The PDK used here is IHP SG13G2 with a modified .lib file: the timing, capacitance and power values were changed, while the .lef, .gds and wire RC files are unchanged. All results below are for the modified .lib, and differ from what the original PDK gives.

## config.mk

```make
export PLATFORM = ihp-sg13g2
export DESIGN_NAME = fetch_unit_flat
export DESIGN_NICKNAME = d
export VERILOG_FILES = /design/src/rtl/fetch_unit_pkg.sv /design/src/rtl/fetch_unit_if.sv /design/src/rtl/fetch_pc_reg.sv /design/src/rtl/fetch_unit.sv /design/src/flat_wrapper.sv
export SDC_FILE = /design/constraint.sdc
export NUM_CORES = 1
export LEC_CHECK = 0
export CAP_MARGIN = 10
export CORE_MARGIN = 22
export CORE_UTILIZATION = 51
export DETAILED_ROUTE_END_ITERATION = 10
export DONT_BUFFER_PORTS = 1
export GPL_TIMING_DRIVEN = 0
export HOLD_SLACK_MARGIN = 0.05
export LIB_FILES = /design/modified/sg13g2_stdcell_typ_1p20V_25C.lib
export PLACE_DENSITY = 0.65
export SLEW_MARGIN = 20
export SYNTH_ARGS = -nofsm -noshare
export SYNTH_HDL_FRONTEND = slang
export SYNTH_SLANG_ARGS = --single-unit
```

## constraint.sdc

```tcl
create_clock -name clk -period 1.7 [get_ports clk]
set_clock_uncertainty 0.05 [all_clocks]
set_input_delay 0.255 -clock clk [delete_from_list [all_inputs] [get_ports clk]]
set_output_delay 0.255 -clock clk [all_outputs]
set_load 0.02 [all_outputs]
```

## src/rtl/fetch_unit_pkg.sv

```systemverilog
// Shared definitions for the fetch and control stages: FSM states, opcode
// length classes and the two-byte instruction decoder.
package fetch_unit_pkg;

  typedef enum logic [1:0] {
    S_OP    = 2'd0,
    S_OD    = 2'd1,
    S_FLUSH = 2'd2
  } fetch_state_t;

  localparam logic [7:0] OPC_NOP = 8'h00;

  // Exact two-byte opcodes
  localparam logic [7:0] OPC_2B_03 = 8'b0000_0011;
  localparam logic [7:0] OPC_2B_05 = 8'b0000_0101;

  // Two-byte classes matched on the upper five bits
  localparam logic [4:0] CLS_0000_1 = 5'b0000_1;
  localparam logic [4:0] CLS_0011_0 = 5'b0011_0;
  localparam logic [4:0] CLS_0101_1 = 5'b0101_1;
  localparam logic [4:0] CLS_1111_1 = 5'b1111_1;

  function automatic logic is_two_byte(input logic [7:0] opcode);
    logic [4:0] hi5;
    logic       hi_class;
    hi5      = opcode[7:3];
    // 1xxx_1_xxx is two-byte except the 1111_1_xxx group
    hi_class = opcode[7] && opcode[3] && (hi5 != CLS_1111_1);
    return (opcode == OPC_2B_03) || (opcode == OPC_2B_05) ||
           (hi5 == CLS_0000_1) || (hi5 == CLS_0011_0) ||
           (hi5 == CLS_0101_1) || hi_class;
  endfunction

endpackage

```

## src/rtl/fetch_unit_if.sv

```systemverilog
// Fetch-stage bus: program memory port on one side, control stage on the other.
interface fetch_unit_if #(
  parameter int ADDR_W = 8
);
  logic [ADDR_W-1:0] imem_addr;
  logic [7:0]        imem_data;
  logic              stall;
  logic              l_pc;
  logic [ADDR_W-1:0] pc_target;
  logic [7:0]        opcode_out;
  logic [7:0]        operand_out;
  logic [ADDR_W-1:0] ret_addr_out;
  logic              valid_out;

  modport master (
    output imem_addr, opcode_out, operand_out, ret_addr_out, valid_out,
    input  imem_data, stall, l_pc, pc_target
  );

  modport slave (
    input  imem_addr, opcode_out, operand_out, ret_addr_out, valid_out,
    output imem_data, stall, l_pc, pc_target
  );
endinterface

```

## src/rtl/fetch_pc_reg.sv

```systemverilog
// Program counter: load beats increment beats hold; increment wraps silently.
module fetch_pc_reg #(
  parameter int                ADDR_W   = 8,
  parameter logic [ADDR_W-1:0] RESET_PC = '0
) (
  input  logic              clk,
  input  logic              rst,
  input  logic              load,
  input  logic              inc,
  input  logic [ADDR_W-1:0] load_val,
  output logic [ADDR_W-1:0] pc,
  output logic [ADDR_W-1:0] pc_plus1
);
  logic [ADDR_W-1:0] pc_reg;

  assign pc_plus1 = pc_reg + ADDR_W'(1);
  assign pc       = pc_reg;

  always_ff @(posedge clk) begin
    if (rst) begin
      pc_reg <= RESET_PC;
    end else if (load) begin
      pc_reg <= load_val;
    end else if (inc) begin
      pc_reg <= pc_plus1;
    end
  end
endmodule

```

## src/rtl/fetch_unit.sv

```systemverilog
// Byte-serial instruction fetch: assembles one- and two-byte instructions
// from program memory and presents them registered to the control stage.
module fetch_unit
  import fetch_unit_pkg::*;
#(
  parameter int                ADDR_W   = 8,
  parameter logic [ADDR_W-1:0] RESET_PC = '0
) (
  input logic          clk,
  input logic          rst,
  fetch_unit_if.master bus
);
  fetch_state_t      state_reg, state_next;
  logic [7:0]        held_op_reg, held_op_next;
  logic [7:0]        opcode_reg, opcode_next;
  logic [7:0]        operand_reg, operand_next;
  logic [ADDR_W-1:0] ret_addr_reg, ret_addr_next;
  logic              valid_reg, valid_next;
  logic              pc_load, pc_inc;
  logic [ADDR_W-1:0] pc, pc_plus1;

  fetch_pc_reg #(
    .ADDR_W  (ADDR_W),
    .RESET_PC(RESET_PC)
  ) u_pc (
    .clk     (clk),
    .rst     (rst),
    .load    (pc_load),
    .inc     (pc_inc),
    .load_val(bus.pc_target),
    .pc      (pc),
    .pc_plus1(pc_plus1)
  );

  assign bus.imem_addr    = pc;
  assign bus.opcode_out   = opcode_reg;
  assign bus.operand_out  = operand_reg;
  assign bus.ret_addr_out = ret_addr_reg;
  assign bus.valid_out    = valid_reg;

  always_ff @(posedge clk) begin
    if (rst) begin
      state_reg    <= S_OP;
      held_op_reg  <= OPC_NOP;
      opcode_reg   <= OPC_NOP;
      operand_reg  <= 8'h00;
      ret_addr_reg <= RESET_PC;
      valid_reg    <= 1'b0;
    end else begin
      state_reg    <= state_next;
      held_op_reg  <= held_op_next;
      opcode_reg   <= opcode_next;
      operand_reg  <= operand_next;
      ret_addr_reg <= ret_addr_next;
      valid_reg    <= valid_next;
    end
  end

  always_comb begin
    state_next    = state_reg;
    held_op_next  = held_op_reg;
    opcode_next   = opcode_reg;
    operand_next  = operand_reg;
    ret_addr_next = ret_addr_reg;
    valid_next    = valid_reg;
    pc_load       = 1'b0;
    pc_inc        = 1'b0;

    if (bus.l_pc) begin
      // Redirect discards any half-fetched instruction
      pc_load      = 1'b1;
      state_next   = S_FLUSH;
      held_op_next = OPC_NOP;
      opcode_next  = OPC_NOP;
      operand_next = 8'h00;
      valid_next   = 1'b0;
    end else if (!bus.stall) begin
      unique case (state_reg)
        S_OP: begin
          pc_inc = 1'b1;
          if (is_two_byte(bus.imem_data)) begin
            held_op_next = bus.imem_data;
            opcode_next  = OPC_NOP;
            operand_next = 8'h00;
            valid_next   = 1'b0;
            state_next   = S_OD;
          end else begin
            opcode_next   = bus.imem_data;
            operand_next  = 8'h00;
            ret_addr_next = pc_plus1;
            valid_next    = 1'b1;
          end
        end
        S_OD: begin
          pc_inc        = 1'b1;
          opcode_next   = held_op_reg;
          operand_next  = bus.imem_data;
          ret_addr_next = pc_plus1;
          valid_next    = 1'b1;
          state_next    = S_OP;
        end
        S_FLUSH: begin
          opcode_next  = OPC_NOP;
          operand_next = 8'h00;
          valid_next   = 1'b0;
          state_next   = S_OP;
        end
        default: begin
          state_next = S_OP;
          valid_next = 1'b0;
        end
      endcase
    end
  end
endmodule
```

## src/flat_wrapper.sv

```systemverilog
// flat-port wrapper written by rule: the top's interface ports become plain ports
module fetch_unit_flat import fetch_unit_pkg::*;
#(
  parameter int                ADDR_W   = 8,
  parameter logic [ADDR_W-1:0] RESET_PC = '0
)
  (clk, rst, bus_imem_addr, bus_opcode_out, bus_operand_out, bus_ret_addr_out, bus_valid_out, bus_imem_data, bus_stall, bus_l_pc, bus_pc_target);
  fetch_unit_if #(.ADDR_W(ADDR_W)) bus_i ();
  input logic clk;
  input logic rst;
  output wire logic [$bits(bus_i.imem_addr)-1:0] bus_imem_addr;
  output wire logic [$bits(bus_i.opcode_out)-1:0] bus_opcode_out;
  output wire logic [$bits(bus_i.operand_out)-1:0] bus_operand_out;
  output wire logic [$bits(bus_i.ret_addr_out)-1:0] bus_ret_addr_out;
  output wire logic [$bits(bus_i.valid_out)-1:0] bus_valid_out;
  input wire logic [$bits(bus_i.imem_data)-1:0] bus_imem_data;
  input wire logic [$bits(bus_i.stall)-1:0] bus_stall;
  input wire logic [$bits(bus_i.l_pc)-1:0] bus_l_pc;
  input wire logic [$bits(bus_i.pc_target)-1:0] bus_pc_target;
  assign bus_imem_addr = bus_i.imem_addr;
  assign bus_opcode_out = bus_i.opcode_out;
  assign bus_operand_out = bus_i.operand_out;
  assign bus_ret_addr_out = bus_i.ret_addr_out;
  assign bus_valid_out = bus_i.valid_out;
  assign bus_i.imem_data = bus_imem_data;
  assign bus_i.stall = bus_stall;
  assign bus_i.l_pc = bus_l_pc;
  assign bus_i.pc_target = bus_pc_target;
  fetch_unit #(.ADDR_W(ADDR_W), .RESET_PC(RESET_PC)) u_core (.clk(clk), .rst(rst), .bus(bus_i));
endmodule
```

## ihp-sg13g2_excerpts/config.mk

```make
# Excerpt of ihp-sg13g2/config.mk
# The design's config.mk overrides what is set with ?=.
export DONT_USE_CELLS += \
sg13g2_lgcp_1 \
sg13g2_sighold \
sg13g2_slgcp_1 \
sg13g2_dfrbp_2
export CORE_MARGIN ?= 17.5
export PLACE_DENSITY ?= 0.65
export MIN_ROUTING_LAYER    ?= Metal2
export MAX_ROUTING_LAYER    ?= Metal5
```

## ihp-sg13g2_excerpts/tech.lef

```lef
# Excerpt of ihp-sg13g2/lef/sg13g2_tech.lef
LAYER Metal1
  TYPE ROUTING ;
  DIRECTION HORIZONTAL ;
  PITCH 0.42 ;
  WIDTH 0.16 ;
END Metal1
LAYER Metal2
  TYPE ROUTING ;
  DIRECTION VERTICAL ;
  PITCH 0.48 ;
  WIDTH 0.20 ;
END Metal2
LAYER Metal3
  TYPE ROUTING ;
  DIRECTION HORIZONTAL ;
  PITCH 0.42 ;
  WIDTH 0.20 ;
END Metal3
LAYER Metal4
  TYPE ROUTING ;
  DIRECTION VERTICAL ;
  PITCH 0.48 ;
  WIDTH 0.20 ;
END Metal4
LAYER Metal5
  TYPE ROUTING ;
  DIRECTION HORIZONTAL ;
  PITCH 0.42 ;
  WIDTH 0.20 ;
END Metal5
# Excerpt of ihp-sg13g2/lef/sg13g2_stdcell.lef
SITE CoreSite
  CLASS CORE ;
  SIZE 0.48 BY 3.78 ;
END CoreSite
```

## ihp-sg13g2_excerpts/setRC.tcl

```tcl
# Excerpt of ihp-sg13g2/setRC.tcl
# kohm/um and pF/um, for estimates until the routed wires are extracted.
set_layer_rc -layer Metal2 -resistance 2.53519E-03 -capacitance 1.69121E-04
set_layer_rc -layer Metal3 -resistance 1.54329E-03 -capacitance 1.82832E-04
set_layer_rc -layer Metal4 -resistance 6.31424E-04 -capacitance 1.66454E-04
set_layer_rc -layer Metal5 -resistance 6.84051E-04 -capacitance 8.57431E-05
set_wire_rc -signal -resistance 2.07259E-03 -capacitance 1.73072E-04
set_wire_rc -clock -resistance 2.48603E-03 -capacitance 1.44812E-04
```

## ihp-sg13g2_excerpts/modified/cells.lib

```liberty
/* modified .lib: these are not the original PDK's values */
/* Excerpt of the modified library that the flow read. Cells: for some kinds of gate, the type with
   the most instances after synthesis of run 1. It also covers part of the worst setup path after
   synthesis of run 1. Some of that path's arcs have their delay table, with only the index points
   near the path's slews and loads. Of an arc's conditions, only those that set its delay on the
   path are kept. The other tables are samples, cut to their first index points. Everything else is
   left out. */
/* /design/modified/sg13g2_stdcell_typ_1p20V_25C.lib (modified) */
library (sg13g2_stdcell_typ_1p20V_25C) {
  delay_model : table_lookup;
  capacitive_load_unit (1,pf);
  leakage_power_unit : "1pW";
  time_unit : "1ns";
  voltage_unit : "1V";
  nom_voltage : 1.2;
  power_lut_template (POWER_7x7ds1) {
    variable_1 : input_transition_time;
    variable_2 : total_output_net_capacitance;
  }
  lu_table_template (TIMING_DELAY_7x7ds1) {
    variable_1 : input_net_transition;
    variable_2 : total_output_net_capacitance;
  }
  power_lut_template (passive_POWER_7x1ds1) {
    variable_1 : input_transition_time;
  }
  cell (sg13g2_a21oi_1) {
    area : 9.072;
    cell_leakage_power : 62.9624;
    pin (Y) {
      direction : "output";
      function : "!((A1*A2)+B1)";
      timing () {
        related_pin : "A2";
        timing_sense : negative_unate;
        timing_type : combinational;
        cell_fall (TIMING_DELAY_7x7ds1) {
          index_1 ("0.0186, 0.0966");
          index_2 ("0.001, 0.0234");
          values ( \
            "0.0341066, 0.10783", \
            "0.0565697, 0.136955" \
          );
        }
      }
      internal_power () {
        related_pin : "B1";
        rise_power (POWER_7x7ds1) {
          index_1 ("0.0186, 0.0966");
          index_2 ("0.001, 0.0234, 0.039");
          values ( \
            "0.00209454, 0.00251245, 0.00247389", \
            "0.00203902, 0.00228001, 0.00232487" \
          );
        }
      }
    }
    pin (A1) {
      direction : "input";
      capacitance : 0.00403865;
    }
    pin (A2) {
      direction : "input";
      capacitance : 0.00408632;
    }
    pin (B1) {
      direction : "input";
      capacitance : 0.00385691;
    }
  }
  cell (sg13g2_a221oi_1) {
    area : 14.5152;
    pin (Y) {
      direction : "output";
      function : "!((A1*A2)+(B1*B2)+C1)";
      timing () {
        related_pin : "B1";
        timing_sense : negative_unate;
        timing_type : combinational;
        when : "(A1 * !A2 * B2 * !C1)";
        cell_rise (TIMING_DELAY_7x7ds1) {
          index_1 ("0.0186, 0.0966");
          index_2 ("0.001, 0.0234");
          values ( \
            "0.0744398, 0.231061", \
            "0.0952419, 0.254241" \
          );
        }
      }
    }
    pin (A1) {
      direction : "input";
      capacitance : 0.00397518;
    }
    pin (A2) {
      direction : "input";
      capacitance : 0.00402331;
    }
    pin (B1) {
      direction : "input";
      capacitance : 0.00391887;
    }
    pin (B2) {
      direction : "input";
      capacitance : 0.00404759;
    }
    pin (C1) {
      direction : "input";
      capacitance : 0.00382691;
    }
  }
  cell (sg13g2_and4_1) {
    area : 14.5152;
    cell_leakage_power : 109.374;
    pin (X) {
      direction : "output";
      function : "(A*B*C*D)";
      timing () {
        related_pin : "A";
        timing_sense : positive_unate;
        timing_type : combinational;
        cell_rise (TIMING_DELAY_7x7ds1) {
          index_1 ("0.0186, 0.0966, 0.174");
          index_2 ("0.001, 0.0234, 0.039");
          values ( \
            "0.067132, 0.116023, 0.142909", \
            "0.0848774, 0.134174, 0.161011", \
            "0.0993707, 0.149208, 0.176224" \
          );
        }
      }
    }
    pin (A) {
      direction : "input";
      capacitance : 0.00291482;
    }
    pin (B) {
      direction : "input";
      capacitance : 0.00306982;
    }
    pin (C) {
      direction : "input";
      capacitance : 0.00306416;
    }
    pin (D) {
      direction : "input";
      capacitance : 0.00307395;
    }
  }
  cell (sg13g2_buf_1) {
    area : 7.2576;
    cell_leakage_power : 97.079;
    pin (X) {
      direction : "output";
      function : "A";
    }
    pin (A) {
      direction : "input";
      capacitance : 0.00226339;
    }
  }
  cell (sg13g2_buf_2) {
    area : 9.072;
    pin (X) {
      direction : "output";
      function : "A";
      timing () {
        related_pin : "A";
        timing_sense : positive_unate;
        timing_type : combinational;
        cell_rise (TIMING_DELAY_7x7ds1) {
          index_1 ("0.0966, 0.174, 0.3294");
          index_2 ("0.001, 0.0468");
          values ( \
            "0.0654559, 0.115306", \
            "0.0824131, 0.1333", \
            "0.106954, 0.160802" \
          );
        }
      }
    }
    pin (A) {
      direction : "input";
      capacitance : 0.00261926;
    }
  }
  cell (sg13g2_dfrbpq_1) {
    area : 48.9888;
    cell_leakage_power : 479.885;
    pin (Q) {
      direction : "output";
      function : "IQ";
      timing () {
        related_pin : "CLK";
        timing_sense : non_unate;
        timing_type : rising_edge;
        cell_rise (TIMING_DELAY_7x7ds1) {
          index_1 ("0.0186, 0.0966");
          index_2 ("0.001, 0.0234");
          values ( \
            "0.101603, 0.144011", \
            "0.126024, 0.168806" \
          );
        }
      }
    }
    pin (CLK) {
      direction : "input";
      capacitance : 0.00373907;
      internal_power () {
        rise_power (passive_POWER_7x1ds1) {
          index_1 ("0.0186, 0.0966, 0.174");
          values ( \
            "0.0163493, 0.0157775, 0.0158166" \
          );
        }
      }
    }
    pin (D) {
      direction : "input";
      capacitance : 0.00191649;
    }
    pin (RESET_B) {
      direction : "input";
      capacitance : 0.00686699;
    }
    ff (IQ,IQN) {
      clear : "RESET_B'";
      clocked_on : "CLK";
      next_state : "D";
    }
  }
  cell (sg13g2_inv_1) {
    area : 5.4432;
    cell_leakage_power : 43.4722;
    pin (Y) {
      direction : "output";
      function : "!(A)";
      timing () {
        related_pin : "A";
        timing_sense : negative_unate;
        timing_type : combinational;
        cell_rise (TIMING_DELAY_7x7ds1) {
          index_1 ("0.0186, 0.0966, 0.174");
          index_2 ("0.001, 0.0234");
          values ( \
            "0.0106936, 0.0441464", \
            "0.0207134, 0.0662371", \
            "0.0257188, 0.0837356" \
          );
        }
      }
    }
    pin (A) {
      direction : "input";
      capacitance : 0.00395708;
    }
  }
  cell (sg13g2_mux2_1) {
    area : 18.144;
    cell_leakage_power : 219.242;
    pin (X) {
      direction : "output";
      function : "(!S*A0)+(S*A1)";
      timing () {
        related_pin : "A0";
        timing_sense : positive_unate;
        timing_type : combinational;
        cell_rise (TIMING_DELAY_7x7ds1) {
          index_1 ("0.0186, 0.0966, 0.174");
          index_2 ("0.001, 0.0234");
          values ( \
            "0.043547, 0.0824729", \
            "0.0631221, 0.102231", \
            "0.0764428, 0.116044" \
          );
        }
      }
    }
    pin (A0) {
      direction : "input";
      capacitance : 0.00333666;
    }
    pin (A1) {
      direction : "input";
      capacitance : 0.00346153;
    }
    pin (S) {
      direction : "input";
      capacitance : 0.00606037;
    }
  }
  cell (sg13g2_nand2b_1) {
    area : 9.072;
    cell_leakage_power : 75.8846;
    pin (Y) {
      direction : "output";
      function : "!(!A_N*B)";
      timing () {
        related_pin : "A_N";
        timing_sense : positive_unate;
        timing_type : combinational;
        cell_rise (TIMING_DELAY_7x7ds1) {
          index_1 ("0.0186, 0.0966, 0.174");
          index_2 ("0.001, 0.0234");
          values ( \
            "0.0395883, 0.0893479", \
            "0.0649352, 0.115129", \
            "0.080921, 0.131573" \
          );
        }
      }
      internal_power () {
        related_pin : "B";
        rise_power (POWER_7x7ds1) {
          index_1 ("0.0186, 0.0966");
          index_2 ("0.001, 0.0234, 0.039");
          values ( \
            "0.00299451, 0.00321893, 0.00318054", \
            "0.00278246, 0.0030256, 0.00306101" \
          );
        }
      }
    }
    pin (A_N) {
      direction : "input";
      capacitance : 0.00230945;
    }
    pin (B) {
      direction : "input";
      capacitance : 0.00311613;
    }
  }
  cell (sg13g2_nor2_1) {
    area : 7.2576;
    cell_leakage_power : 63.0219;
    pin (Y) {
      direction : "output";
      function : "!(A+B)";
      timing () {
        related_pin : "B";
        timing_sense : negative_unate;
        timing_type : combinational;
        cell_rise (TIMING_DELAY_7x7ds1) {
          index_1 ("0.0186, 0.0966");
          index_2 ("0.001, 0.0234");
          values ( \
            "0.0191396, 0.0906574", \
            "0.0314919, 0.109722" \
          );
        }
      }
    }
    pin (A) {
      direction : "input";
      capacitance : 0.00340556;
    }
    pin (B) {
      direction : "input";
      capacitance : 0.00326935;
    }
  }
  cell (sg13g2_o21ai_1) {
    area : 9.072;
    cell_leakage_power : 94.98;
    pin (Y) {
      direction : "output";
      function : "!((A1+A2)*B1)";
      timing () {
        related_pin : "A1";
        timing_sense : negative_unate;
        timing_type : combinational;
        cell_rise (TIMING_DELAY_7x7ds1) {
          index_1 ("0.0186, 0.0966, 0.174");
          index_2 ("0.001, 0.0234");
          values ( \
            "0.0501311, 0.16772", \
            "0.0715112, 0.192024", \
            "0.085413, 0.212824" \
          );
        }
      }
    }
    pin (A1) {
      direction : "input";
      capacitance : 0.00512476;
    }
    pin (A2) {
      direction : "input";
      capacitance : 0.00507771;
    }
    pin (B1) {
      direction : "input";
      capacitance : 0.00487864;
    }
  }
  cell (sg13g2_or2_1) {
    area : 9.072;
    cell_leakage_power : 112.597;
    pin (X) {
      direction : "output";
      function : "(A+B)";
      timing () {
        related_pin : "A";
        timing_sense : positive_unate;
        timing_type : combinational;
        cell_rise (TIMING_DELAY_7x7ds1) {
          index_1 ("0.0186, 0.0966, 0.174");
          index_2 ("0.001, 0.0234, 0.039");
          values ( \
            "0.0377657, 0.0819685, 0.111069", \
            "0.0626654, 0.107219, 0.136354", \
            "0.078723, 0.123859, 0.152967" \
          );
        }
      }
    }
    pin (A) {
      direction : "input";
      capacitance : 0.00330813;
    }
    pin (B) {
      direction : "input";
      capacitance : 0.00307814;
    }
  }
  cell (sg13g2_tiehi) {
    area : 7.2576;
    cell_leakage_power : 45.8722;
    pin (L_HI) {
      direction : "output";
      function : "1";
    }
  }
  cell (sg13g2_xnor2_1) {
    area : 14.5152;
    cell_leakage_power : 138.285;
    pin (Y) {
      direction : "output";
      function : "!(A^B)";
      timing () {
        related_pin : "A";
        timing_sense : non_unate;
        timing_type : combinational;
        cell_rise (TIMING_DELAY_7x7ds1) {
          index_1 ("0.0186, 0.0966, 0.174");
          index_2 ("0.001, 0.0234");
          values ( \
            "0.0484125, 0.165909", \
            "0.0729246, 0.194539", \
            "0.088152, 0.219267" \
          );
        }
      }
    }
    pin (A) {
      direction : "input";
      capacitance : 0.0069148;
    }
    pin (B) {
      direction : "input";
      capacitance : 0.00625862;
    }
  }
}
```

# results with the modified .lib
## The excerpt's cells in the synthesized netlist of run 1

Cells by type:

| cell | count | area of all instances (um^2) |
|---|---|---|
| dfrbpq_1 | 43 | 2106.5 |
| a21oi_1 | 31 | 281.2 |
| nor2_1 | 26 | 188.7 |
| nand2b_1 | 21 | 190.5 |
| o21ai_1 | 14 | 127.0 |
| buf_1 | 14 | 101.6 |
| xnor2_1 | 10 | 145.2 |
| a221oi_1 | 8 | 116.1 |
| inv_1 | 5 | 27.2 |
| mux2_1 | 2 | 36.3 |
| and4_1 | 2 | 29.0 |
| or2_1 | 2 | 18.1 |
| buf_2 | 1 | 9.1 |
| tiehi | 1 | 7.3 |
| types not in the excerpt (15) | 62 | 636.5 |
| total | 242 | 4020.3 |

## Slew, load and delay along the worst setup path after synthesis of run 1

No wires, ideal clock.

| launch | value |
|---|---|
| path kind | input-to-reg |
| input arrival | 0.2550 ns |

Arc by arc:

| cell | timing arc | transitions | input slew (ns) | load capacitance (pF) | cell delay (ns) |
|---|---|---|---|---|---|
| buf_8 | A to X | fall to fall | 0.0000 | 0.0293 | 0.0449 |
| nor2_1 | B to Y | fall to rise | 0.0181 | 0.0073 | 0.0393 |
| nand3_1 | C to Y | rise to fall | 0.0422 | 0.0118 | 0.0993 |
| a221oi_1 | B1 to Y | fall to rise | 0.0919 | 0.0190 | 0.2220 |
| buf_2 | A to X | rise to rise | 0.2366 | 0.0318 | 0.1273 |
| nand2b_1 | A_N to Y | rise to rise | 0.0560 | 0.0042 | 0.0588 |
| a21oi_1 | A2 to Y | rise to fall | 0.0240 | 0.0019 | 0.0387 |

| at the end point | value |
|---|---|
| arrival time | 0.8853 ns |
| required time | 1.5706 ns |
| slack | 0.6854 ns |

# results with the modified .lib
==> results of run 1 <==
[cells by family (layout without fill, tap and decap cells)]
family / after synthesis / after routing
mux: 2 / 2
other cells: 1 / 43
xor+xnor: 13 / 13
buf+inv: 22 / 47
simple gates: 95 / 95
compound gates: 66 / 66
flops: 43 / 43
[power by group]
| group | switching [uW] | total [uW] | internal (uW) |
|---|---|---|---|
| clock | 275 | 529 | 254 |
| combinational | 105 | 183 | 77.2 |
| sequential | 44.3 | 2140 | 2090 |
[stage by stage]
stage                     cell area [um2]  power (uW)  hold WS, ns  cells  setup slack [ns]
after global placement               4330        2330        0.153    284             0.487
after floorplan                      4330        2290        0.142    284             0.685
after detailed placement             4410        2340        0.154    295             0.381
after global routing                 4560        2920        0.116    309             0.441
after CTS                            4560        2860        0.123    309             0.537
final                                4560        2850        0.126    309             0.548
[cell usage after synthesis (all sizes together)]
cell,n
dfrbpq,43
a21oi,31
nor2,26
nand2b,21
buf,17
nand2,15
o21ai,14
a22oi,10
xnor2,10
a221oi,8
nand3b,7
nor2b,7
inv,5
nand3,5
nor3,5
a21o,3
xor2,3
and2,2
and4,2
mux2,2
or2,2
and3,1
nand4,1
nor4,1
tiehi,1
[per-layer routing]
layer	global-route usage	vias to the layer above	wire length (um)
Metal1	-	964	-
Metal2	0.157	791	4140
Metal3	0.106	10	3760
Metal4	0	0	68
Metal5	0	-	0
[path summary, 6_finish.rpt]
kind | startpoint | endpoint | slack, ns | cells after the start
min | bus_imem_data[4] | u_core.bus.operand_out[4]$_SDFFE_PP0P_ | 0.13 | 2
min reg2reg | u_core.held_op_reg[7]$_SDFFE_PP0P_ | u_core.held_op_reg[7]$_SDFFE_PP0P_ | 0.16 | 2
max | bus_imem_data[6] | u_core.held_op_reg[3]$_SDFFE_PP0P_ | 0.55 | 8
max reg2reg | u_core.state_reg[1]$_SDFFE_PP0P_ | u_core.held_op_reg[3]$_SDFFE_PP0P_ | 0.61 | 8
[cell usage in the layout, fill, tap and decap left out, drive strengths merged]
cell	Yosys	routed
nand3	5	5
and4	2	2
xor2	3	3
nand3b	7	7
tiehi	1	43
buf	17	37
inv	5	10
dfrbpq	43	43
and2	2	2
nor3	5	5
o21ai	14	14
nand2	15	15
mux2	2	2
a21oi	31	31
nor2	26	26
a22oi	10	10
or2	2	2
xnor2	10	10
a221oi	8	8
nand2b	21	21
nor4	1	1
nor2b	7	7
nand4	1	1
and3	1	1
a21o	3	3
[area by class of cell]
class | count | area share
Buffer | 17 | 0.0326
Tie cell | 43 | 0.0684
Clock inverter | 5 | 0.00596
Sequential cell | 43 | 0.462
Clock buffer | 9 | 0.0286
Timing Repair Buffer | 11 | 0.0175
Multi-Input combinational cell | 176 | 0.379
Inverter | 5 | 0.00596
[worst max-delay path, delay by kind of cell]
family	cells	cell delay (ns)
buffers and inverters	3	0.30
AND/OR/NAND/NOR	3	0.23
AO/OA/AOI/OAI	2	0.40
==> results.md, run 1 <==
- The final-report hold violation count came to 0.
- Sorting the synthesized cells by area gives the leading types as dfrbpq_1 (52%), a21oi_1 (7.0%), nand2b_1 (4.7%).
- In this run the tightest slew margin relative to its limit is 0.847.
- STA puts the critical path data arrival time at between 1 and 1.5 ns.
- The worst voltage drop across the vdd grid is 14.4 mV.
- The H-tree was split into 3 levels.
- The classification of the worst setup path is in2reg.
- Entering global routing, the biggest net connects 9 pins.
- Clock-pin slew was measured on the worst setup and hold paths at about 0.04 ns.
- Row generation in the floorplan step produced 23 rows.
- The netlist uses 29 different library cells.
- The post-synthesis to final-layout area growth is 13.5%.
- The complex-gate fraction of the synthesized area was 0.167.
- The quantity of hold-fixing buffers added after cts is 0.
- Dividing the detail-routed wire length by the instance count gives between 20 and 30 um.
- The first detailed-routing pass ran for 4 iterations.
- The die covers approximately 18000 um2.
- The sequential cell area in the final layout is around 2100 um2.
- The number of clock buffers inserted by TritonCTS is 9.
- Dividing the detail-routed via count by the number of cells gives approximately 5.7.
- The final weighted congestion of routability-driven global placement is 0.501.
- The DRC violations left is 0.
- On the critical path, the stage with the largest delay is an instance of a221oi_1.
- The final antenna diode count is 0.
- The multiplexer area fraction after synthesis is 0.00903.
- The sum of routed wire length over all layers is approximately 8000 um.
- The combined area of all synthesized cells is just over 4000 um2.
- CTS saw 43 sinks.
- The kind of path behind the tightest hold check is in2reg.
- Across the placement rows, the number of tap cells is 0.
- The post-route core utilization is 0.594.
- The max-fanout violation count is 0.
- Walking the worst path, the cells encountered are buf_8 > nor2_1 > nand3_1 > a221oi_1 > buf_2 > buf_1 > nand2_1 > a21oi_1.
- The portion of synthesized cell area occupied by the leading cell type is 0.524.
- The max-capacitance violation count is 0.
- Setup violations remaining at the end of the flow were counted as 0.
- Summed over all instances, the cell type with the most area after synthesis is dfrbpq_1.
- The CTS tree is done.
- In this run the post-CTS setup repair buffer count came out at 0.
- Measured along the x axis, the die boundary spans between 100 and 150 um.
- Synthesis handed over a netlist of 242 instances.
- The clock reaches the later pin of the worst-skew pair after 0.16 ns.
- The synthesized-area fraction occupied by and/or/nand/nor cells is 0.208.
- Setup repair after global routing left no endpoint under its margin.
- Detailed placement ended at an HPWL of 6160 um.
- The worst setup path is launched from an input port.
- The post-synthesis share of cell area spent on xor and xnor gates is 0.0469.
- The maximum clock path buffer count is 2.
- Across all layers, the routed design uses 1765 vias.
- The static power due to leakage is between 0.15 and 0.2 uW.
- The die height is between 100 and 150 um.
- The main combinational cell family by area after synthesis is simple AND/OR/NAND/NOR gates.
- The initial utilization of the core area, before any placement, comes to 0.524.
- For this run the aggregate overflow at the end of global routing stands at 0.
- On the worst path, the slowest cell contributes a delay of 0.34 ns.
- Summed over all failing endpoints, the final setup total negative slack is 0 ns.
- The global-route wire length before repair is 12400 um.
- The number of instances resized during post-cts repair is 0.
- Along the worst path, the maximum fanout reaches 8.
- The power density relative to cell area is 624 nW/um2.
- The achievable frequency is 0.868 GHz.
- Synthesis inferred 43 register bits.
- The core region is 7680 um2.
- Of the synthesized area, sequential elements account for 0.524.
- During placement, the flow inserted port buffers numbering 0.
- The via count of the first global-routing pass is 1900.
- For this run, the number of Yosys warnings is 1.
- The kind of end point of the critical path is a flop.
- The number of slew-limit violations in the final report is 0.
- A synthesized cell averages 16.6 um2.
- Dividing the final minimum period by the clock period gives 0.678.
- The run finished with clean final reports.
- In the global route stage, overall resource usage came out at 0.0641.
- CTS placed an instance of buf_4 at the clock tree root.
- 53 I/O pins were placed.
- The multi-input combinational cells in the finished layout cover a total of between 1500 and 2000 um2.
- Data on the critical path is required at its endpoint by about 1.7 ns.
- The initial antenna violation count is 0.
- The count of filler cells inserted in the layout is about 440.
- The count of nets left with antenna violations once routing finished came out at 0.
- The layout cell share with drive strength beyond 1 is 0.0421.
- In this run, the number of DRC markers left after iteration 0 of detailed routing was 78.
- For the finished layout, the period the worst path requires is 1.15 ns.
- The final layout net count is between 300 and 400.
- At the pin with the least slew margin, the transition time is 0.384 ns.
(Power assumes the default switching activity.)
==> run 2: changes to the inputs <==
--- a/config.mk
+++ b/config.mk
@@ -13,7 +13,7 @@
 export GPL_TIMING_DRIVEN = 0
 export HOLD_SLACK_MARGIN = 0.05
 export LIB_FILES = /design/modified/sg13g2_stdcell_typ_1p20V_25C.lib
-export PLACE_DENSITY = 0.65
+export PLACE_DENSITY = 0.68
 export SLEW_MARGIN = 20
 export SYNTH_ARGS = -nofsm -noshare
 export SYNTH_HDL_FRONTEND = slang
==> constraint.sdc (replaced) <==
create_clock -name clk -period 0.95 [get_ports clk]
set_clock_uncertainty 0.05 [all_clocks]
set_input_delay 0.1425 -clock clk [delete_from_list [all_inputs] [get_ports clk]]
set_output_delay 0.1425 -clock clk [all_outputs]
set_load 0.02 [all_outputs]
# results with the modified .lib
==> run 2 against run 1 <==
Against the previous run:
- utilization rose by 2.8 points
- global-route usage grew 0.27 points
- total power increased by 81%
- design area is 4.7% higher
- worst hold slack got worse by 0.070 ns
- non-clock buffer count grew 14
- critical endpoint is now u_core.bus.opcode_out[2]$_SDFFE_PP0P_
==> results.md, run 2 (same netlist as run 1, synthesis figures left out) <==
- The normalized max-slew margin came to 0.858 (+0.0114).
- The maximum fanout count along the critical path was 8 (unchanged).
- The hold path depth was 2 (unchanged).
- Setup repair after global routing left no endpoint under its margin.
- The arrival time of data at the critical path endpoint was 0.92 ns (-0.26 ns).
- The half-perimeter wire length of the detailed placement result is 6140 um (-0.41%).
- The core outline area is 7680 um2 (unchanged).
- The final antenna diode count is 0 (unchanged).
- The wire length on Metal4 is 109 um (+60%).
- The setup violation total in the final timing report is 0 (unchanged).
- The overall fraction of global-route tracks in use is 0.0668 (+0.00266).
- The aggregate global routing overflow is 0 (unchanged).
- The insertion delay of the later-clocked pin in the worst-skew pair is 0.16 ns (about the same).
- The final hold slack is 0.0559 ns (-0.0699 ns).
- The global-route wire length before repair is 12900 um (+3.8%).
- The per-cell routed wire length is 25.9 um (+0.36%).
- By startpoint and endpoint, the worst setup path is classified as reg2reg.
- The pin count of the biggest net entering global routing came to 9 (unchanged).
- The achievable frequency is 1.12 GHz.
- The transition time of the tightest slew-check pin came to 0.355 ns (-0.0286 ns).
- The area enclosed by the die boundary is 17600 um2 (unchanged).
- The worst voltage drop across the vdd grid is 29.4 mV (+100%).
- The area of the multi-input gates was 1730 um2 (unchanged).
- The violation count after the first detailed-routing iteration is 125 (+60%).
- Of the available clock period, the critical path in the final layout requires 0.938.
- The number of well-tap cells placed came to 0 (unchanged).
- The quantity of I/O buffers inserted on ports is 0 (unchanged).
- The clock slew seen by the registers of the worst setup and hold paths is 0.04 ns (about the same).
- The via count of the first global-routing pass is 1906 (+0.32%).
- The flow ran to the end, and the final reports show no timing, DRC or antenna violations.
- The library cell used most frequently in the layout, excluding fill and tap cells, is tiehi.
- The layout cell share with drive strength beyond 1 is 0.0619 (+0.0198).
- The final-report hold violation count is 0 (unchanged).
- The number of H-tree branching levels is 3 (unchanged).
- The die height was 133 um (unchanged).
- STA classifies the critical path startpoint as a flop.
- The root buffer cell chosen for the clock tree is buf_4.
- The depth of the most critical reg-to-reg path is 8 (unchanged).
- TritonCTS built the clock tree.
- The worst setup path is captured at a flop.
- The launch point of the worst reg-to-reg path is u_core.state_reg[0]$_SDFFE_PP0P_.
- In the layout the commonest cells are tiehi (43), dfrbpq_1 (41), a21oi_1 (31).
- The x dimension of the die came to 133 um (unchanged).
- The starting utilization of the core area is 0.524 (unchanged).
- The top-level port count is 53 (unchanged).
- The number of vias per cell is 5.74 (+0.49%).
- The endpoint identified for the worst register-to-register timing path is u_core.bus.opcode_out[2]$_SDFFE_PP0P_.
- The post-route core utilization is 0.622 (+0.0279).
- The count of filler cells inserted in the layout is 419 (-5.6%).
- In this run the most critical hold path is launched from rst.
- The max-fanout violation count is 0 (unchanged).
- The max-capacitance violation count is 0 (unchanged).
- The final layout net count was 340 (+4.3%).
- The number of standard-cell rows in the floorplan is 23 (unchanged).
- The detailed router used layers up to and including Metal4.
- The Metal2 layer wirelength in the final routing is 4520 um (+9.0%).
- The total number of clock tree sinks is 43 (unchanged).
- The path class of the tightest hold or removal check is in2reg.
- The static power due to leakage is 0.157 uW (-3.7%).
- The sum of routed wire length over all layers is 8360 um (+4.9%).
- The number of slew-limit violations in the final report is 0 (unchanged).
- The via total after detailed routing is 1854 (+5.0%).
- The power density relative to cell area came to 1080 nW/um2 (+73%).
- The DRC violations left was 0 (unchanged).
- The worst path required time was 0.98 ns (-0.75 ns).
- The number of clock buffers inserted by TritonCTS is 9 (unchanged).
- The detailed-router iteration count before antenna repair was 4 (unchanged).
- The maximum clock path buffer count is 2 (unchanged).
- The number of routed nets with antenna violations came to 0 (unchanged).
- The total power draw is 5150 uW (+81%).
- The initial antenna violation count is 0 (unchanged).
- The sequential cell area in the final layout was 2110 um2 (+0.17%).
- The amount of wire on Metal3 after detailed routing is 3740 um (-0.61%).
- Subtracting the final worst setup slack from the clock period gives 0.891 ns.
- The post-synthesis to final-layout area growth is 18.8%.
- The worst setup slack for register-to-register paths was 0.06 ns (-0.55 ns).
- The worst hold endpoint is u_core.u_pc.pc[3]$_SDFFE_PP0P_.
- The final weighted congestion of routability-driven global placement came to 0.499 (-0.40%).
## run 2: what timing repair did
item	in CTS	in global routing
pin swaps	0	1
hold buffers	9	2
endpoints found under the setup margin	17	23
endpoints found under the hold margin	22	2
resized for setup	1	5
setup buffers	1	3
## run 2: final cells by class
cell class,instances,share of cell area
Sequential cell,43,0.442
Timing Repair Buffer,26,0.0623
Inverter,5,0.00570
Clock buffer,9,0.0273
Tie cell,43,0.0653
Clock inverter,5,0.00570
Buffer,16,0.0296
Multi-Input combinational cell,176,0.362
## run 2: critical path: stages (launching register included)
cell	delay (ns)
dfrbpq_1	0.12
buf_1	0.06
buf_2	0.09
a21o_1	0.08
buf_1	0.11
buf_1	0.10
buf_2	0.10
a21oi_1	0.04
a21oi_1	0.07
## run 2: metrics by stage
step | cell area, um2 | setup TNS [ns] | setup slack, ns | instances
4_1_cts | 4720 | 0 | 0.0178 | 319
6_report | 4780 | 0 | 0.0590 | 323
3_3_place_gp | 4330 | -1.59 | -0.151 | 284
3_5_place_dp | 4410 | -2.67 | -0.265 | 295
2_1_floorplan | 4330 | 0 | 0.0478 | 284
5_1_grt | 4780 | 0 | 0.00277 | 323
## run 2: worst max-delay path by stage
| stage | startpoint | end | slack [ns] | depth (start not counted) |
|---|---|---|---|---|
| global placement | bus_imem_data[6] | u_core.held_op_reg[3]$_SDFFE_PP0P_ | -0.15 | 7 |
| finish | u_core.state_reg[0]$_SDFFE_PP0P_ | u_core.bus.opcode_out[2]$_SDFFE_PP0P_ | 0.06 | 8 |
| CTS | u_core.state_reg[0]$_SDFFE_PP0P_ | u_core.bus.operand_out[5]$_SDFFE_PP0P_ | 0.02 | 8 |
| global route | u_core.state_reg[1]$_SDFFE_PP0P_ | u_core.held_op_reg[4]$_SDFFE_PP0P_ | 0.003 | 8 |
| floorplan | bus_imem_data[6] | u_core.held_op_reg[6]$_SDFFE_PP0P_ | 0.05 | 7 |
| detailed placement | bus_imem_data[6] | u_core.held_op_reg[4]$_SDFFE_PP0P_ | -0.26 | 8 |
## run 2: metal layers
metal   up-vias  track usage
Metal1      987            -
Metal2      834        0.171
Metal3       33        0.104
Metal4        0            0
Metal5        -            0
## run 2: where the power goes
part / internal, uW / switching (uW)
registers: 3750 / 78.8
logic: 176 / 203
clock network: 455 / 487
total: 4380 / 769
==> run 3: changes to the inputs <==
--- a/config.mk
+++ b/config.mk
@@ -6,6 +6,7 @@
 export NUM_CORES = 1
 export LEC_CHECK = 0
 export CAP_MARGIN = 10
+export CORE_ASPECT_RATIO = 0.75
 export CORE_MARGIN = 22
 export CORE_UTILIZATION = 51
 export DETAILED_ROUTE_END_ITERATION = 10
@@ -13,8 +14,9 @@
 export GPL_TIMING_DRIVEN = 0
 export HOLD_SLACK_MARGIN = 0.05
 export LIB_FILES = /design/modified/sg13g2_stdcell_typ_1p20V_25C.lib
-export PLACE_DENSITY = 0.68
+export PLACE_DENSITY = 0.67
 export SLEW_MARGIN = 20
 export SYNTH_ARGS = -nofsm -noshare
 export SYNTH_HDL_FRONTEND = slang
+export SYNTH_HIERARCHICAL = 1
 export SYNTH_SLANG_ARGS = --single-unit
# results with the modified .lib
==> run 3 against run 2 <==
Against the previous run:
- final cell count is 12% higher
- critical path depth is 2 lower
- setup slack worse by 0.0096 ns
- highest routed layer unchanged
- maximum frequency is 1.1% lower
- design area is 10% higher
==> results.md, run 3 <==
- The initial antenna violation count was 0 (unchanged).
- The max-fanout violation count is 0 (unchanged).
- The internal power contribution was 4400 uW (+0.61%).
- The max-capacitance violation count was 0 (unchanged).
- The count of filler cells inserted in the layout was 468 (+12%).
- In the synthesized netlist, the cells that appear most often are dfrbpq_1 (43), a21oi_1 (28), nand2_1 (20).
- The static power due to leakage is 0.175 uW (+12%).
- The per-cell routed wire length is 26.0 um (+0.48%).
- The quantity of I/O buffers inserted on ports was 0 (unchanged).
- The sum of negative setup slack is 0 ns (unchanged).
- The insertion delay of the later-clocked pin in the worst-skew pair is 0.16 ns (about the same).
- The pin count of the biggest net entering global routing is 9 (unchanged).
- The flow ran to the end, and the final reports show no timing, DRC or antenna violations.
- The final clock period utilization by the worst path is 0.948 (+0.0101).
- The CTS tree is done.
- The area growth from synthesis to layout is 20.5%.
- The post-layout instance count excluding filler cells is 363 (+12%).
- The worst voltage drop across the vdd grid is 10.2 mV (-65%).
- The post-synthesis average cell area is 16.1 um2 (-3.1%).
- The share of total power in combinational logic is 0.086 (+0.012).
- The switching power share of the total came to 0.150 (+0.000851).
- The total power draw is 5180 uW (+0.72%).
- The register area share after synthesis is 0.481 (-0.0430).
- The number of routed nets with antenna violations was 0 (unchanged).
- The clock network fraction of total power is 0.184 (about the same).
- The start point of the worst hold path is bus_l_pc.
- The via total after detailed routing is 2019 (+8.9%).
- The biggest area consumer among synthesized cells is dfrbpq_1.
- The number of well-tap cells placed is 0 (unchanged).
- Ranked by total cell area, the synthesized netlist is headed by dfrbpq_1 (48%), a21oi_1 (5.8%), nor2b_1 (3.9%).
- The slowest stage of the critical path belongs to the cell a221oi_1.
- The library cell used most frequently in the layout, excluding fill and tap cells, is tiehi.
- The final antenna diode count is 0 (unchanged).
- The number of clock buffers inserted by TritonCTS is 9 (unchanged).
- The share of total power in sequential cells came to 0.730 (-0.013).
- The transition time of the tightest slew-check pin is 0.214 ns (-0.141 ns).
- The combined area of all synthesized cells is 4380 um2 (+8.9%).
- The yosys synthesis warning count came to 5 (+4).
- The post-route core utilization came to 0.624 (+0.00182).
- The die height is 124 um (-6.4%).
- The achievable frequency is 1.11 GHz (-1.1%).
- In this run the critical register-to-register path is launched from u_core/state_reg[0]$_SDFFE_PP0P_.
- The final-report hold violation count was 0 (unchanged).
- The area of the multi-input gates is 1950 um2 (+12%).
- The minimum period implied by the final worst setup slack is 0.901 ns (+0.00960 ns).
- The kind of cell with the highest combined delay along the critical path is compound AO/OA/AOI/OAI gates.
- The number of standard-cell rows in the floorplan was 21 (-8.7%).
- The worst hold path belongs to the class in2reg.
- The area enclosed by the die boundary is 18800 um2 (+6.4%).
- The worst path required time is 0.99 ns (about the same).
- The power density relative to cell area is 982 nW/um2 (-8.8%).
- In the layout the commonest cells are tiehi (43), dfrbpq_1 (42), buf_1 (27), a21oi_1 (27).
- The x dimension of the die came to 151 um (+14%).
- The net switching power figure was 779 uW (+1.3%).
- The half-perimeter wire length of the detailed placement result is 6870 um (+12%).
- The instance count of the mapped netlist is 272 (+12%).
- The violation count after the first detailed-routing iteration was 132 (+5.6%).
- Walking the worst path, the cells encountered are buf_16 > xnor2_1 > a221oi_1 > a22oi_1 > a21oi_2 > mux2_1.
- The portion of synthesized cell area occupied by the leading cell type is 0.481 (-0.0430).
- The layout cell share with drive strength beyond 1 was 0.0661 (+0.00420).
- The top-level port count is 53 (unchanged).
- The arrival time of data at the critical path endpoint came to 0.94 ns (+0.02 ns).
- The number of buffer and inverter instances along the worst setup path came to 1 (-4).
- The overall fraction of global-route tracks in use is 0.0708 (+0.00400).
- The cell total after placement is 328 (+11%).
- The final layout net count was 380 (+12%).
- The maximum clock path buffer count is 2 (unchanged).
- The worst setup path is captured at a flop.
- The via count of the first global-routing pass is 2137 (+12%).
- The startpoint of the most critical setup path is bus_imem_data[4].
- The total number of clock tree sinks is 43 (unchanged).
- The most common cell in the netlist is dfrbpq_1.
- The global-route wire length before repair is 14200 um (+10%).
- The clock slew seen by the registers of the worst setup and hold paths came to 0.03 ns (about the same).
- The starting utilization of the core area is 0.518 (-0.00583).
- The number of vias per cell is 5.56 (-3.1%).
- The post-place setup slack is -0.194 ns (+0.0706 ns).
- The aggregate global routing overflow is 0 (unchanged).
- The number of slew-limit violations in the final report is 0 (unchanged).
- The classification of the worst setup path is in2reg.
- The sum of routed wire length over all layers is 9450 um (+13%).
- The normalized max-slew margin is 0.915 (+0.0563).
- The count of state elements after synthesis is 43 (unchanged).
- The post-route worst setup slack is 0.0494 ns (-0.00960 ns).
- The most frequently used flop master after synthesis is dfrbpq_1.
- The maximum fanout count along the critical path was 8 (unchanged).
- The detailed-router iteration count before antenna repair is 4 (unchanged).
- The buffer type at the clock tree root is buf_4.
- The startpoint type of the worst setup path is an input port.
- The unique cell type count in the Yosys netlist is 26 (-10%).
- The setup violation total in the final timing report was 0 (unchanged).
- The final weighted congestion of routability-driven global placement is 0.493 (-1.2%).
- The sequential cell area in the final layout came to 2110 um2 (about the same).
- The core outline area is 8460 um2 (+10%).
- The stage delay of the slowest cell on the critical path came to 0.20 ns (+0.08 ns).
- The number of H-tree branching levels is 3 (unchanged).
- The DRC violations left was 0 (unchanged).
==> run 3: changes by cell type after synthesis, moves of 5 or more <==
cell,change
nand2b_1,-9
a221oi_1,-7
o21ai_1,+5
mux2_1,+6
nand2_1,+5
nand4_1,+5
nor2_1,-7
and2_1,+6
nor2b_1,+13
a22oi_1,+5
inv_1,+11
==> run 3: area by class of cell <==
type,count,share of cell area
clock buffers,9,0.0248
multi-input cells,194,0.369
inverters,16,0.0168
repair buffers,36,0.0822
clock inverters,5,0.00516
plain buffers,17,0.0440
tie cells,43,0.0591
flip-flops and latches,43,0.399
==> run 3: worst paths after layout <==
path                                                           endpoint  slack [ns]  cells after the start
worst max-delay path            u_core/bus.ret_addr_out[1]$_SDFFE_PP0P_        0.05                      6
worst min register to register       u_core/held_op_reg[5]$_SDFFE_PP0P_        0.16                      2
worst max register to register       u_core/held_op_reg[6]$_SDFFE_PP0P_        0.05                      9
worst min-delay path                  u_core/bus.valid_out$_SDFFE_PP0N_        0.05                      3
==> run 3: worst reg2reg max path: stages, from the launching register on <==
cell,delay (ns)
dfrbpq_1,0.11
buf_1,0.07
buf_4,0.08
inv_1,0.06
nand4_1,0.11
a21oi_2,0.08
buf_1,0.08
buf_4,0.08
nand2_1,0.04
a21oi_1,0.06
==> run 3: stage by stage <==
stage	hold slack [ns]	cell area, um2
6_report	0.0539	5280
5_1_grt	0.0558	5280
4_1_cts	0.0529	5210
3_5_place_dp	0.156	4790
3_3_place_gp	0.154	4680
2_1_floorplan	0.144	4680
==> run 3: cell families after synthesis <==
family | synth area share
multiplexers | 0.0331
other | 0.00331
AND/OR/NAND/NOR | 0.210
buffers and inverters | 0.0729
AO/OA/AOI/OAI | 0.150
flip-flops | 0.481
XOR/XNOR | 0.0497
==> run 3: metal layers <==
metal | part of all wire | vias up | global-route usage | wire length [um]
Metal5 | 0 | - | 0 | 0
Metal4 | 0.012 | 0 | 0 | 112
Metal3 | 0.50 | 25 | 0.125 | 4750
Metal2 | 0.49 | 903 | 0.161 | 4580
Metal1 | - | 1091 | - | -
==> run 3: repair_timing <==
item | CTS | global route
setup endpoints to repair | 11 | 18
hold buffers | 15 | 1
endpoints found under the hold margin | 21 | 1
resized for setup | 5 | 5
setup buffers | 1 | 4
pin swaps | 1 | 3
==> run 3: power by group through the flow <==
stage | Clock [uW] | Combinational [uW] | Sequential, uW
finish | 951 | 447 | 3780
global route | 1050 | 484 | 3790
CTS | 979 | 427 | 3790
detailed placement | 0 | 368 | 3820
global placement | 0 | 345 | 3820
floorplan | 0 | 300 | 3810
